The PDK used here is IHP SG13G2 with a modified .lib file: the timing, capacitance and power values were changed, while the .lef, .gds and wire RC files are unchanged. All results below are for the modified .lib, and differ from what the original PDK gives.

## config.mk

```make
export PLATFORM = ihp-sg13g2
export DESIGN_NAME = alu_seq_ctrl
export DESIGN_NICKNAME = d
export VERILOG_FILES = /design/src/rtl/alu_pkg.sv /design/src/rtl/alu.sv /design/src/rtl/alu_seq_ctrl_div_iter.sv /design/src/rtl/alu_seq_ctrl.sv
export SDC_FILE = /design/constraint.sdc
export NUM_CORES = 2
export LEC_CHECK = 0
export ABC_CLOCK_PERIOD_IN_PS = 6750
export BUFFER_PORTS_ARGS = -buffer_cell sg13g2_buf_2
export CAP_MARGIN = 20
export CELL_PAD_IN_SITES_DETAIL_PLACEMENT = 0
export CELL_PAD_IN_SITES_GLOBAL_PLACEMENT = 1
export CORE_MARGIN = 17
export CORE_UTILIZATION = 54
export CTS_BUF_LIST = sg13g2_buf_4 sg13g2_buf_8
export CTS_CLUSTER_SIZE = 6
export DETAILED_ROUTE_END_ITERATION = 7
export GPL_TIMING_DRIVEN = 1
export LIB_FILES = /design/modified/sg13g2_stdcell_typ_1p20V_25C.lib
export PLACE_DENSITY_LB_ADDON = 0.1
export SLEW_MARGIN = 10
export SYNTH_ARGS = -nofsm -noshare
export SYNTH_HDL_FRONTEND = slang
export SYNTH_SLANG_ARGS = --single-unit
```

## constraint.sdc

```tcl
create_clock -name clk -period 6.75 [get_ports clk]
set_input_delay 1.0125 -clock clk [delete_from_list [all_inputs] [get_ports clk]]
set_output_delay 1.0125 -clock clk [all_outputs]
set_load 0.1 [all_outputs]
```

## src/rtl/alu_pkg.sv

```systemverilog
// Shared opcode/state types and decode helpers for the ALU sequencing controller.
package alu_pkg;

  localparam int DIV_WIDTH = 16;

  typedef enum logic [3:0] {
    IADD = 4'b0000,
    ISUB = 4'b0001,
    IMUL = 4'b0010,
    IDIV = 4'b0011,
    IREM = 4'b0100,
    INEG = 4'b0101,
    IOR  = 4'b1000,
    IXOR = 4'b1001,
    ISHL = 4'b1100,
    ISHR = 4'b1101,
    IAND = 4'b1111
  } alu_op_t;

  typedef enum logic [1:0] {
    IDLE = 2'd0,
    EXEC = 2'd1,
    DIV  = 2'd2,
    DONE = 2'd3
  } seq_state_t;

  // Opcodes 0110, 0111, 1010, 1011 and 1110 are undefined.
  function automatic logic op_is_legal(input logic [3:0] op);
    logic legal;
    case (op)
      IADD, ISUB, IMUL, IDIV, IREM, INEG,
      IOR, IXOR, ISHL, ISHR, IAND: legal = 1'b1;
      default:                     legal = 1'b0;
    endcase
    return legal;
  endfunction

  function automatic logic op_is_div(input logic [3:0] op);
    return (op == IDIV) || (op == IREM);
  endfunction

endpackage

```

## src/rtl/alu.sv

```systemverilog
// Combinational integer ALU for every non-divide opcode.
module alu
  import alu_pkg::*;
#(
  parameter int WIDTH = 32
) (
  input  logic [3:0]       op,
  input  logic [WIDTH-1:0] a,
  input  logic [WIDTH-1:0] b,
  output logic [WIDTH-1:0] y
);

  localparam int SHW = $clog2(WIDTH);

  logic [SHW-1:0] amt;
  logic [31:0]    prod;

  assign amt  = b[SHW-1:0];
  assign prod = {16'b0, a[15:0]} * {16'b0, b[15:0]};

  // Opcode decode; divide and undefined opcodes yield zero here.
  always_comb begin
    y = '0;
    case (alu_op_t'(op))
      IADD:    y = a + b;
      ISUB:    y = a - b;
      IMUL:    y = WIDTH'(prod);
      INEG:    y = ~a;
      ISHL:    y = a << amt;
      ISHR:    y = a >> amt;
      IAND:    y = a & b;
      IOR:     y = a | b;
      IXOR:    y = a ^ b;
      default: y = '0;
    endcase
  end

endmodule

```

## src/rtl/alu_seq_ctrl_div_iter.sv

```systemverilog
// Iterative unsigned restoring divider: one quotient bit per cycle, W cycles.
// done is a single-cycle pulse after the last iteration; outputs hold until
// the next start.
module div_iter #(
  parameter int W = 16
) (
  input  logic         clk,
  input  logic         rst,
  input  logic         start,
  input  logic [W-1:0] dividend,
  input  logic [W-1:0] divisor,
  output logic         done,
  output logic [W-1:0] quotient,
  output logic [W-1:0] remainder
);

  localparam int CW = $clog2(W);

  logic [W-1:0]  dvs;
  logic [CW-1:0] cnt;
  logic          active;
  logic [W:0]    shifted;
  logic [W:0]    diff;

  // Trial subtraction of the divisor from the shifted partial remainder.
  always_comb begin
    shifted = {remainder, quotient[W-1]};
    diff    = shifted - {1'b0, dvs};
  end

  // Load on start, then shift in one quotient bit per cycle.
  always_ff @(posedge clk or posedge rst) begin
    if (rst) begin
      dvs       <= '0;
      cnt       <= '0;
      active    <= 1'b0;
      done      <= 1'b0;
      quotient  <= '0;
      remainder <= '0;
    end else begin
      done <= 1'b0;
      if (start) begin
        remainder <= '0;
        quotient  <= dividend;
        dvs       <= divisor;
        cnt       <= '0;
        active    <= 1'b1;
      end else if (active) begin
        remainder <= diff[W] ? shifted[W-1:0] : diff[W-1:0];
        quotient  <= {quotient[W-2:0], ~diff[W]};
        cnt       <= cnt + CW'(1);
        if (cnt == CW'(W - 1)) begin
          active <= 1'b0;
          done   <= 1'b1;
        end
      end
    end
  end

endmodule

```

## src/rtl/alu_seq_ctrl.sv

```systemverilog
// Sequencing controller in front of the integer ALU: one op per request,
// registered result, IDIV/IREM routed through the iterative divider.
//
// Handshakes: a request is accepted on a rising edge where req_valid and
// req_ready are both high (req_ready is high only in IDLE); a response is
// consumed on a rising edge where resp_valid and resp_ready are both high,
// and result/flags hold steady for as long as resp_valid waits on resp_ready.
module alu_seq_ctrl
  import alu_pkg::*;
#(
  parameter int WIDTH = 32
) (
  input  logic             clk,
  input  logic             rst,
  input  logic             req_valid,
  output logic             req_ready,
  input  logic [3:0]       op_select,
  input  logic [WIDTH-1:0] operand_a,
  input  logic [WIDTH-1:0] operand_b,
  output logic             resp_valid,
  input  logic             resp_ready,
  output logic [WIDTH-1:0] result,
  output logic             div_by_zero,
  output logic             illegal_op,
  output logic             busy,
  output seq_state_t       fsm_state
);

  seq_state_t           state, state_next;
  logic [3:0]           op_q;
  logic [WIDTH-1:0]     a_q, b_q;
  logic [WIDTH-1:0]     alu_y;
  logic                 div_start, div_done;
  logic [DIV_WIDTH-1:0] quo, rem;
  logic                 accept, handshake;
  logic                 req_is_div, req_dbz, req_illegal;

  assign req_ready   = (state == IDLE);
  assign busy        = (state != IDLE);
  assign fsm_state   = state;
  assign accept      = req_valid & req_ready;
  assign handshake   = resp_valid & resp_ready;
  assign req_is_div  = op_is_div(op_select);
  assign req_dbz     = req_is_div && (operand_b[DIV_WIDTH-1:0] == '0);
  assign req_illegal = !op_is_legal(op_select);

  alu #(.WIDTH(WIDTH)) u_alu (
    .op (op_q),
    .a  (a_q),
    .b  (b_q),
    .y  (alu_y)
  );

  div_iter #(.W(DIV_WIDTH)) u_div (
    .clk       (clk),
    .rst       (rst),
    .start     (div_start),
    .dividend  (operand_a[DIV_WIDTH-1:0]),
    .divisor   (operand_b[DIV_WIDTH-1:0]),
    .done      (div_done),
    .quotient  (quo),
    .remainder (rem)
  );

  // State register; resp_valid rises one cycle after entering DONE.
  always_ff @(posedge clk or posedge rst) begin
    if (rst) begin
      state      <= IDLE;
      resp_valid <= 1'b0;
    end else begin
      state      <= state_next;
      resp_valid <= (state == DONE) && !handshake;
    end
  end

  // Next-state decode; the divider is started directly from the request.
  always_comb begin
    state_next = state;
    div_start  = 1'b0;
    case (state)
      IDLE: begin
        if (req_valid) begin
          if (req_illegal || req_dbz) begin
            state_next = DONE;
          end else if (req_is_div) begin
            state_next = DIV;
            div_start  = 1'b1;
          end else begin
            state_next = EXEC;
          end
        end
      end
      EXEC:    state_next = DONE;
      DIV:     if (div_done) state_next = DONE;
      DONE:    if (handshake) state_next = IDLE;
      default: state_next = IDLE;
    endcase
  end

  // Operand latch, result capture and response flags.
  always_ff @(posedge clk or posedge rst) begin
    if (rst) begin
      op_q        <= '0;
      a_q         <= '0;
      b_q         <= '0;
      result      <= '0;
      div_by_zero <= 1'b0;
      illegal_op  <= 1'b0;
    end else if (accept) begin
      op_q        <= op_select;
      a_q         <= operand_a;
      b_q         <= operand_b;
      result      <= '0;
      div_by_zero <= req_dbz;
      illegal_op  <= req_illegal;
    end else if (state == EXEC) begin
      result <= alu_y;
    end else if ((state == DIV) && div_done) begin
      result <= {{(WIDTH-DIV_WIDTH){1'b0}}, (op_q == IDIV) ? quo : rem};
    end else if (handshake) begin
      div_by_zero <= 1'b0;
      illegal_op  <= 1'b0;
    end
  end

endmodule

```

## ihp-sg13g2_excerpts/config.mk

```make
# From ihp-sg13g2/config.mk (excerpt)
# The design's config.mk overrides what is set with ?=.
export DONT_USE_CELLS += \
sg13g2_lgcp_1 \
sg13g2_sighold \
sg13g2_slgcp_1 \
sg13g2_dfrbp_2
export IO_PLACER_V ?= Metal2
export IO_PLACER_H ?= Metal3
export CORE_MARGIN ?= 17.5
export PLACE_DENSITY ?= 0.65
export MIN_ROUTING_LAYER    ?= Metal2
export MAX_ROUTING_LAYER    ?= Metal5
```

## ihp-sg13g2_excerpts/tech.lef

```lef
# From ihp-sg13g2/lef/sg13g2_tech.lef (excerpt)
LAYER Metal2
  TYPE ROUTING ;
  DIRECTION VERTICAL ;
  PITCH 0.48 ;
  WIDTH 0.20 ;
END Metal2
LAYER Metal3
  TYPE ROUTING ;
  DIRECTION HORIZONTAL ;
  PITCH 0.42 ;
  WIDTH 0.20 ;
END Metal3
LAYER Metal4
  TYPE ROUTING ;
  DIRECTION VERTICAL ;
  PITCH 0.48 ;
  WIDTH 0.20 ;
END Metal4
LAYER Metal5
  TYPE ROUTING ;
  DIRECTION HORIZONTAL ;
  PITCH 0.42 ;
  WIDTH 0.20 ;
END Metal5
# From ihp-sg13g2/lef/sg13g2_stdcell.lef (excerpt)
SITE CoreSite
  CLASS CORE ;
  SIZE 0.48 BY 3.78 ;
END CoreSite
```

## ihp-sg13g2_excerpts/setRC.tcl

```tcl
# From ihp-sg13g2/setRC.tcl (excerpt)
# Resistance in kohm and capacitance in pF, per um of wire. Final timing uses extracted values instead.
set_layer_rc -layer Metal2 -resistance 2.53519E-03 -capacitance 1.69121E-04
set_layer_rc -layer Metal3 -resistance 1.54329E-03 -capacitance 1.82832E-04
set_layer_rc -layer Metal4 -resistance 6.31424E-04 -capacitance 1.66454E-04
set_layer_rc -layer Metal5 -resistance 6.84051E-04 -capacitance 8.57431E-05
set_wire_rc -signal -resistance 2.07259E-03 -capacitance 1.73072E-04
set_wire_rc -clock -resistance 2.48603E-03 -capacitance 1.44812E-04
```

## ihp-sg13g2_excerpts/modified/cells.lib

```liberty
/* modified .lib: these are not the original PDK's values */
/* An excerpt, not the whole library; the values are the modified ones that the flow read. Cells:
   for some kinds of gate, the type with the most total area after synthesis. Some cells of the
   worst setup path after synthesis are included. Delay tables are given for some arcs of that path,
   cut to the rows and columns near its slews and loads. Further tables are examples, with their
   first few index points only. Everything else is left out. */
/* /design/modified/sg13g2_stdcell_typ_1p20V_25C.lib (modified) */
library (sg13g2_stdcell_typ_1p20V_25C) {
  delay_model : table_lookup;
  capacitive_load_unit (1,pf);
  leakage_power_unit : "1pW";
  time_unit : "1ns";
  voltage_unit : "1V";
  nom_voltage : 1.2;
  power_lut_template (POWER_7x7ds1) {
    variable_1 : input_transition_time;
    variable_2 : total_output_net_capacitance;
  }
  lu_table_template (TIMING_DELAY_7x7ds1) {
    variable_1 : input_net_transition;
    variable_2 : total_output_net_capacitance;
  }
  power_lut_template (passive_POWER_7x1ds1) {
    variable_1 : input_transition_time;
  }
  cell (sg13g2_a21oi_1) {
    area : 9.072;
    cell_leakage_power : 157.978;
    pin (Y) {
      direction : "output";
      function : "!((A1*A2)+B1)";
      timing () {
        related_pin : "A1";
        timing_sense : negative_unate;
        timing_type : combinational;
        cell_rise (TIMING_DELAY_7x7ds1) {
          index_1 ("0.0186, 0.0966, 0.174");
          index_2 ("0.001, 0.0234, 0.039");
          values ( \
            "0.0243933, 0.0929256, 0.139743", \
            "0.0377769, 0.109804, 0.156842", \
            "0.045103, 0.123995, 0.171631" \
          );
        }
      }
    }
    pin (A1) {
      direction : "input";
      capacitance : 0.00235086;
    }
    pin (A2) {
      direction : "input";
      capacitance : 0.0023786;
    }
    pin (B1) {
      direction : "input";
      capacitance : 0.00224507;
    }
  }
  cell (sg13g2_and2_1) {
    area : 9.072;
    cell_leakage_power : 159.628;
    pin (X) {
      direction : "output";
      function : "(A*B)";
      timing () {
        related_pin : "A";
        timing_sense : positive_unate;
        timing_type : combinational;
        cell_rise (TIMING_DELAY_7x7ds1) {
          index_1 ("0.0186, 0.0966, 0.174");
          index_2 ("0.001, 0.0234, 0.039");
          values ( \
            "0.051712, 0.105364, 0.139452", \
            "0.07682, 0.131231, 0.16526", \
            "0.0932966, 0.148352, 0.182557" \
          );
        }
      }
    }
    pin (A) {
      direction : "input";
      capacitance : 0.00244086;
    }
    pin (B) {
      direction : "input";
      capacitance : 0.00243468;
    }
  }
  cell (sg13g2_buf_1) {
    area : 7.2576;
    cell_leakage_power : 159.96;
    pin (X) {
      direction : "output";
      function : "A";
      timing () {
        related_pin : "A";
        timing_sense : positive_unate;
        timing_type : combinational;
        cell_fall (TIMING_DELAY_7x7ds1) {
          index_1 ("0.0966, 0.174, 0.3294");
          index_2 ("0.001, 0.0234");
          values ( \
            "0.0632562, 0.105181", \
            "0.0780115, 0.120963", \
            "0.0982165, 0.143996" \
          );
        }
      }
    }
    pin (A) {
      direction : "input";
      capacitance : 0.00183335;
    }
  }
  cell (sg13g2_dfrbpq_1) {
    area : 48.9888;
    cell_leakage_power : 515.621;
    pin (Q) {
      direction : "output";
      function : "IQ";
      timing () {
        related_pin : "CLK";
        timing_sense : non_unate;
        timing_type : rising_edge;
        cell_fall (TIMING_DELAY_7x7ds1) {
          index_1 ("0.0186, 0.0966");
          index_2 ("0.0648, 0.108");
          values ( \
            "0.294842, 0.388524", \
            "0.331927, 0.425461" \
          );
        }
      }
    }
    pin (CLK) {
      direction : "input";
      capacitance : 0.00227114;
      internal_power () {
        rise_power (passive_POWER_7x1ds1) {
          index_1 ("0.0186, 0.0966, 0.174");
          values ( \
            "0.0111573, 0.0107671, 0.0107938" \
          );
        }
      }
    }
    pin (D) {
      direction : "input";
      capacitance : 0.00116409;
    }
    pin (RESET_B) {
      direction : "input";
      capacitance : 0.00417106;
    }
    ff (IQ,IQN) {
      clear : "RESET_B'";
      clocked_on : "CLK";
      next_state : "D";
    }
  }
  cell (sg13g2_inv_1) {
    area : 5.4432;
    cell_leakage_power : 76.2339;
    pin (Y) {
      direction : "output";
      function : "!(A)";
      timing () {
        related_pin : "A";
        timing_sense : negative_unate;
        timing_type : combinational;
        cell_fall (TIMING_DELAY_7x7ds1) {
          index_1 ("0.6408, 1.263, 2.5074");
          index_2 ("0.0648, 0.108");
          values ( \
            "0.329525, 0.428746", \
            "0.456247, 0.59097", \
            "0.635889, 0.822312" \
          );
        }
      }
    }
    pin (A) {
      direction : "input";
      capacitance : 0.00266673;
    }
  }
  cell (sg13g2_mux2_1) {
    area : 18.144;
    cell_leakage_power : 352.265;
    pin (X) {
      direction : "output";
      function : "(!S*A0)+(S*A1)";
      timing () {
        related_pin : "A0";
        timing_sense : positive_unate;
        timing_type : combinational;
        cell_rise (TIMING_DELAY_7x7ds1) {
          index_1 ("0.0186, 0.0966");
          index_2 ("0.001, 0.0234, 0.039");
          values ( \
            "0.074652, 0.141382, 0.183326", \
            "0.108209, 0.175254, 0.217289" \
          );
        }
      }
    }
    pin (A0) {
      direction : "input";
      capacitance : 0.00205761;
    }
    pin (A1) {
      direction : "input";
      capacitance : 0.00213461;
    }
    pin (S) {
      direction : "input";
      capacitance : 0.00373723;
    }
  }
  cell (sg13g2_nand2_1) {
    area : 7.2576;
    cell_leakage_power : 143.805;
    pin (Y) {
      direction : "output";
      function : "!(A*B)";
      timing () {
        related_pin : "A";
        timing_sense : negative_unate;
        timing_type : combinational;
        cell_rise (TIMING_DELAY_7x7ds1) {
          index_1 ("0.0186, 0.0966, 0.174");
          index_2 ("0.001, 0.0234, 0.039");
          values ( \
            "0.0124949, 0.0477732, 0.0715528", \
            "0.0240381, 0.0712321, 0.0958601", \
            "0.0297986, 0.0898194, 0.117389" \
          );
        }
      }
    }
    pin (A) {
      direction : "input";
      capacitance : 0.00297251;
    }
    pin (B) {
      direction : "input";
      capacitance : 0.00306746;
    }
  }
  cell (sg13g2_nor2_1) {
    area : 7.2576;
    cell_leakage_power : 100.337;
    pin (Y) {
      direction : "output";
      function : "!(A+B)";
      timing () {
        related_pin : "A";
        timing_sense : negative_unate;
        timing_type : combinational;
        cell_rise (TIMING_DELAY_7x7ds1) {
          index_1 ("0.0186, 0.0966");
          index_2 ("0.108, 0.18");
          values ( \
            "0.527264, 0.858072", \
            "0.553134, 0.884072" \
          );
        }
      }
    }
    pin (A) {
      direction : "input";
      capacitance : 0.0026758;
    }
    pin (B) {
      direction : "input";
      capacitance : 0.00256877;
    }
  }
  cell (sg13g2_o21ai_1) {
    area : 9.072;
    cell_leakage_power : 248.214;
    pin (Y) {
      direction : "output";
      function : "!((A1+A2)*B1)";
      timing () {
        related_pin : "A1";
        timing_sense : negative_unate;
        timing_type : combinational;
        cell_rise (TIMING_DELAY_7x7ds1) {
          index_1 ("0.0186, 0.0966, 0.174");
          index_2 ("0.001, 0.0234, 0.039");
          values ( \
            "0.0541416, 0.181138, 0.268097", \
            "0.0772321, 0.207386, 0.294574", \
            "0.092246, 0.22985, 0.317357" \
          );
        }
      }
      internal_power () {
        related_pin : "B1";
        rise_power (POWER_7x7ds1) {
          index_1 ("0.0186, 0.0966, 0.174");
          index_2 ("0.001, 0.0234");
          values ( \
            "0.00182971, 0.00238457", \
            "0.00166401, 0.00212956", \
            "0.00182421, 0.00197327" \
          );
        }
      }
    }
    pin (A1) {
      direction : "input";
      capacitance : 0.00310183;
    }
    pin (A2) {
      direction : "input";
      capacitance : 0.00307335;
    }
    pin (B1) {
      direction : "input";
      capacitance : 0.00295286;
    }
  }
  cell (sg13g2_or2_1) {
    area : 9.072;
    cell_leakage_power : 197.619;
    pin (X) {
      direction : "output";
      function : "(A+B)";
      timing () {
        related_pin : "A";
        timing_sense : positive_unate;
        timing_type : combinational;
        cell_rise (TIMING_DELAY_7x7ds1) {
          index_1 ("0.0186, 0.0966, 0.174");
          index_2 ("0.001, 0.0234");
          values ( \
            "0.0366384, 0.0795216", \
            "0.0607948, 0.104018", \
            "0.0763731, 0.120162" \
          );
        }
      }
    }
    pin (A) {
      direction : "input";
      capacitance : 0.00202437;
    }
    pin (B) {
      direction : "input";
      capacitance : 0.00188364;
    }
  }
  cell (sg13g2_xnor2_1) {
    area : 14.5152;
    cell_leakage_power : 194.767;
    pin (Y) {
      direction : "output";
      function : "!(A^B)";
      timing () {
        related_pin : "A";
        timing_sense : non_unate;
        timing_type : combinational;
        cell_rise (TIMING_DELAY_7x7ds1) {
          index_1 ("0.0186, 0.0966, 0.174");
          index_2 ("0.001, 0.0234, 0.039");
          values ( \
            "0.0299179, 0.102528, 0.151991", \
            "0.0450658, 0.120221, 0.169883", \
            "0.054476, 0.135502, 0.185594" \
          );
        }
      }
      internal_power () {
        related_pin : "B";
        rise_power (POWER_7x7ds1) {
          index_1 ("0.0186, 0.0966, 0.174");
          index_2 ("0.001, 0.0234, 0.039");
          values ( \
            "0.00890922, 0.00887219, 0.00867007", \
            "0.00853157, 0.00870813, 0.00866523", \
            "0.00853782, 0.00872375, 0.00866216" \
          );
        }
      }
    }
    pin (A) {
      direction : "input";
      capacitance : 0.00404769;
    }
    pin (B) {
      direction : "input";
      capacitance : 0.00366358;
    }
  }
}
```

Results with the modified .lib:
Use of the excerpt's cells after synthesis:

Instances and area
* dfrbpq_1: count 159, area of all instances 7789.2 um^2
* xnor2_1: count 406, area of all instances 5893.2 um^2
* o21ai_1: count 422, area of all instances 3828.4 um^2
* nand2_1: count 520, area of all instances 3774.0 um^2
* mux2_1: count 203, area of all instances 3683.2 um^2
* a21oi_1: count 316, area of all instances 2866.8 um^2
* nor2_1: count 367, area of all instances 2663.5 um^2
* buf_1: count 350, area of all instances 2540.2 um^2
* and2_1: count 128, area of all instances 1161.2 um^2
* inv_1: count 130, area of all instances 707.6 um^2
* or2_1: count 71, area of all instances 644.1 um^2
* other types (26): count 1076, area of all instances 13104.4 um^2
* total: count 4148, area of all instances 48655.7 um^2

Worst setup path after synthesis, arc by arc:

Ideal clock, no wire load.

* kind: register -> output
* launch clock arrival: 0.0000 ns

Arcs
* dfrbpq_1: timing arc CLK to Q, transitions rise to fall, input transition 0.0000 ns, load capacitance 0.1018 pF, arc delay 0.3663 ns
* buf_1: timing arc A to X, transitions fall to fall, input transition 0.3065 ns, load capacitance 0.0150 pF, arc delay 0.1237 ns
* nor2_1: timing arc A to Y, transitions fall to rise, input transition 0.0460 ns, load capacitance 0.1107 pF, arc delay 0.5489 ns
* inv_1: timing arc A to Y, transitions rise to fall, input transition 0.7267 ns, load capacitance 0.1000 pF, arc delay 0.4319 ns

* arrival time: 1.4708 ns
* data required time: 5.7375 ns
* setup slack: 4.2668 ns

Results with the modified .lib:
==> results.toml <==
[outcome]
outcome = "complete, but fails checks"
violations = "max-fanout violations"

[yosys]
yosys.area_share.simple = 0.269
synth_compound_gate_area_share = 0.212
synth-seq-cells = 159
netlist.area_leader.share = 0.160
synth_top_area_cell = "dfrbpq_1"
synth_comb_area_leader = "simple AND/OR/NAND/NOR gates"
ys_seq_area_frac = 0.160
syn-num-nets = 4220
synthesis.area_sq_um = 48700
synthDistinctLibCells = 37
synth.area.top_cells = "dfrbpq_1 16%, xnor2_1 12%, o21ai_1 7.9%"
avgSynthCellArea_sq_um = 11.7
synthMuxAreaShare = 0.0777
synth_xor_area_frac = 0.163
synth_warnings = 1
synthCells = 4148

[clock_tree]
h-tree-depth = 5
cts_resized = 0
cts_root_buf = "buf_8"
clkSinkCount = 159
cts_setup_buffers = 0
cts_hold_buffers = 0
cts_tree = "done"
cts_buffers = 49
clk_latency_ns = 0.22
clk_path_buf_depth = 3
clk_pin_slew_ns = 0.03

[floorplanning]
row_count = 78
coreArea_sq_um = 88300
die_w_microns = 334
start_util = 0.551
taps = 0
die_area_sq_um = 112000
die_h_microns = 334
num_io_pins = 111

[drt]
drtIter0Drc = 2184
vias = 28400
routedWlPerCell_microns = 29.5
drt-pass1-iter-count = 7
wl_microns = 122000
postRouteAntennaNets = 0
via_per_inst = 6.87
drc = 0

[cells_and_area]
layout_common_cells = "520 x nand2_1, 422 x o21ai_1, 406 x xnor2_1"
area_growth_pct = -0.813
fillers = 5344
n_antenna_cell = 0
final_common_cell = "nand2_1"
final_net_count = 4206
drive_gt1_frac = 0.0426

[worst_hold_path]
hold_path_class = "flip-flop to flip-flop"

[critical_path]
cp.arrival_ns = 3.00
cp-end-kind = "flip-flop"
critPathKind = "flip-flop to flip-flop"
required_ns = 6.85
critical_path.max_stage_delay_ns = 0.30
start_kind = "flip-flop"
critPathBufInv = 3
cp_top_family = "simple AND/OR/NAND/NOR gates"
worstPathMaxFanout = 8
reg2reg_slack_ns = 3.85
cpMostUsedCell = "o21ai_1"
cpMaxStageDelayCell = "nor4_2"

[sta]
hold_viol = 0
fin_crit_sh = 0.429
rsz0062_at_grt = "no"
report.final.slew_viol_count = 0
fin_worst_skew_ns = 0.00796
drv_fanout = 1
setup_viol = 0
relSlewSlack = 0.844
fmax_mhz = 345
fin_setup_tns_ns = 0
worst_pin_slew_ns = 0.392
finalCriticalPeriod_ns = 2.90

[global_routing]
grt_overflow_total = 0
grt_pass1_wl_microns = 186000
grt_pass1_vias = 27200
grt_max_degree = 17
antenna_found_initial = 0
grt_usage = 0.139

[placement]
port_buffers = 110
gp_congestion = 0.560
dpl.hpwl_microns = 102000

[job]
drv_cap = 0
==> per-layer routing <==
layer / wire (microns) / vias to the layer above / GRT usage
Metal1: - / 14000 / -
Metal2: 58400 / 13200 / 0.331
Metal3: 55300 / 1130 / 0.230
Metal4: 7500 / 52 / 0.00533
Metal5: 577 / - / 0.000549
==> worst register-to-register path: stages, from the launching register on <==
cell and delay (ns):
dfrbpq_1 0.23, buf_1 0.10, buf_1 0.14, nor4_2 0.31
buf_1 0.17, a21oi_1 0.03, xnor2_1 0.10, nor2_1 0.05
nor4_1 0.16, or3_1 0.10, o21ai_1 0.09, a22oi_1 0.09
nor3_1 0.06, o21ai_1 0.22, a22oi_1 0.06, o21ai_1 0.13
nor2_1 0.06, nor2_2 0.09, o21ai_1 0.07, nand4_1 0.04
and2_1 0.12, o21ai_1 0.05, nand3_1 0.02, nor2b_1 0.08
xnor2_1 0.03, o21ai_1 0.12, a21o_1 0.07
==> registers in the layout, summed over array words and instances (netlist names) <==
name and count:
a_q 32, b_q 32, div_by_zero 1, fsm_state 2, illegal_op 1, op_q 4, resp_valid 1, result 32
u_div.active 1, u_div.cnt 4, u_div.done 1, u_div.dvs 16, u_div.quotient 16, u_div.remainder 16
==> per-stage QoR <==
step | cells | hold WS (ns) | util | setup slack [ns] | area (sq um)
6_report | 4133 | 0.241 | 0.547 | 3.85 | 48300
3_3_place_gp | 4083 | 0.233 | 0.533 | 3.98 | 47100
4_1_cts | 4133 | 0.241 | 0.547 | 3.88 | 48300
3_5_place_dp | 4083 | 0.235 | 0.533 | 3.89 | 47100
2_1_floorplan | 4148 | 0.242 | - | 3.92 | 48700
5_1_grt | 4133 | 0.256 | 0.547 | 3.56 | 48300
==> cell families after synthesis <==
group           Yosys count
simple gates           1558
compound gates         1027
buf+inv                 653
xor+xnor                545
mux                     206
flops                   159
==> final timing paths <==
kind | start | endpoint | cells after the start
setup / recovery | b_q[2] | result[31] | 26
hold reg to reg | result[17] | result[17] | 2
hold / removal | result[17] | result[17] | 2
max in group asynchronous | rst | result[14] | 11
min in group asynchronous | rst | a_q[23] | 2
setup reg to reg | b_q[2] | result[31] | 26
==> cell type report <==
type                       instances  area, sq um  area share
multi-input combinational       3336        35100       0.727
sequential                       159         7790       0.161
timing repair buffer             458         3520      0.0730
clock buffer                      49         1160      0.0239
inverter                         130          708      0.0147
clock inverter                     1         5.44    0.000113
==> cells in the mapped netlist, drive strengths merged <==
| master | number |
|---|---|
| a21o | 74 |
| a21oi | 319 |
| a221oi | 89 |
| a22oi | 123 |
| and2 | 128 |
| and3 | 31 |
| and4 | 10 |
| buf | 523 |
| dfrbpq | 159 |
| inv | 130 |
| mux2 | 204 |
| mux4 | 2 |
| nand2 | 523 |
| nand2b | 62 |
| nand3 | 111 |
| nand3b | 19 |
| nand4 | 62 |
| nor2 | 368 |
| nor2b | 47 |
| nor3 | 80 |
| nor4 | 26 |
| o21ai | 422 |
| or2 | 71 |
| or3 | 16 |
| or4 | 4 |
| xnor2 | 406 |
| xor2 | 139 |
Power is left out: the tool's default activity adds up to more than one toggle a clock period on the data nets, which glitch-free logic cannot reach.
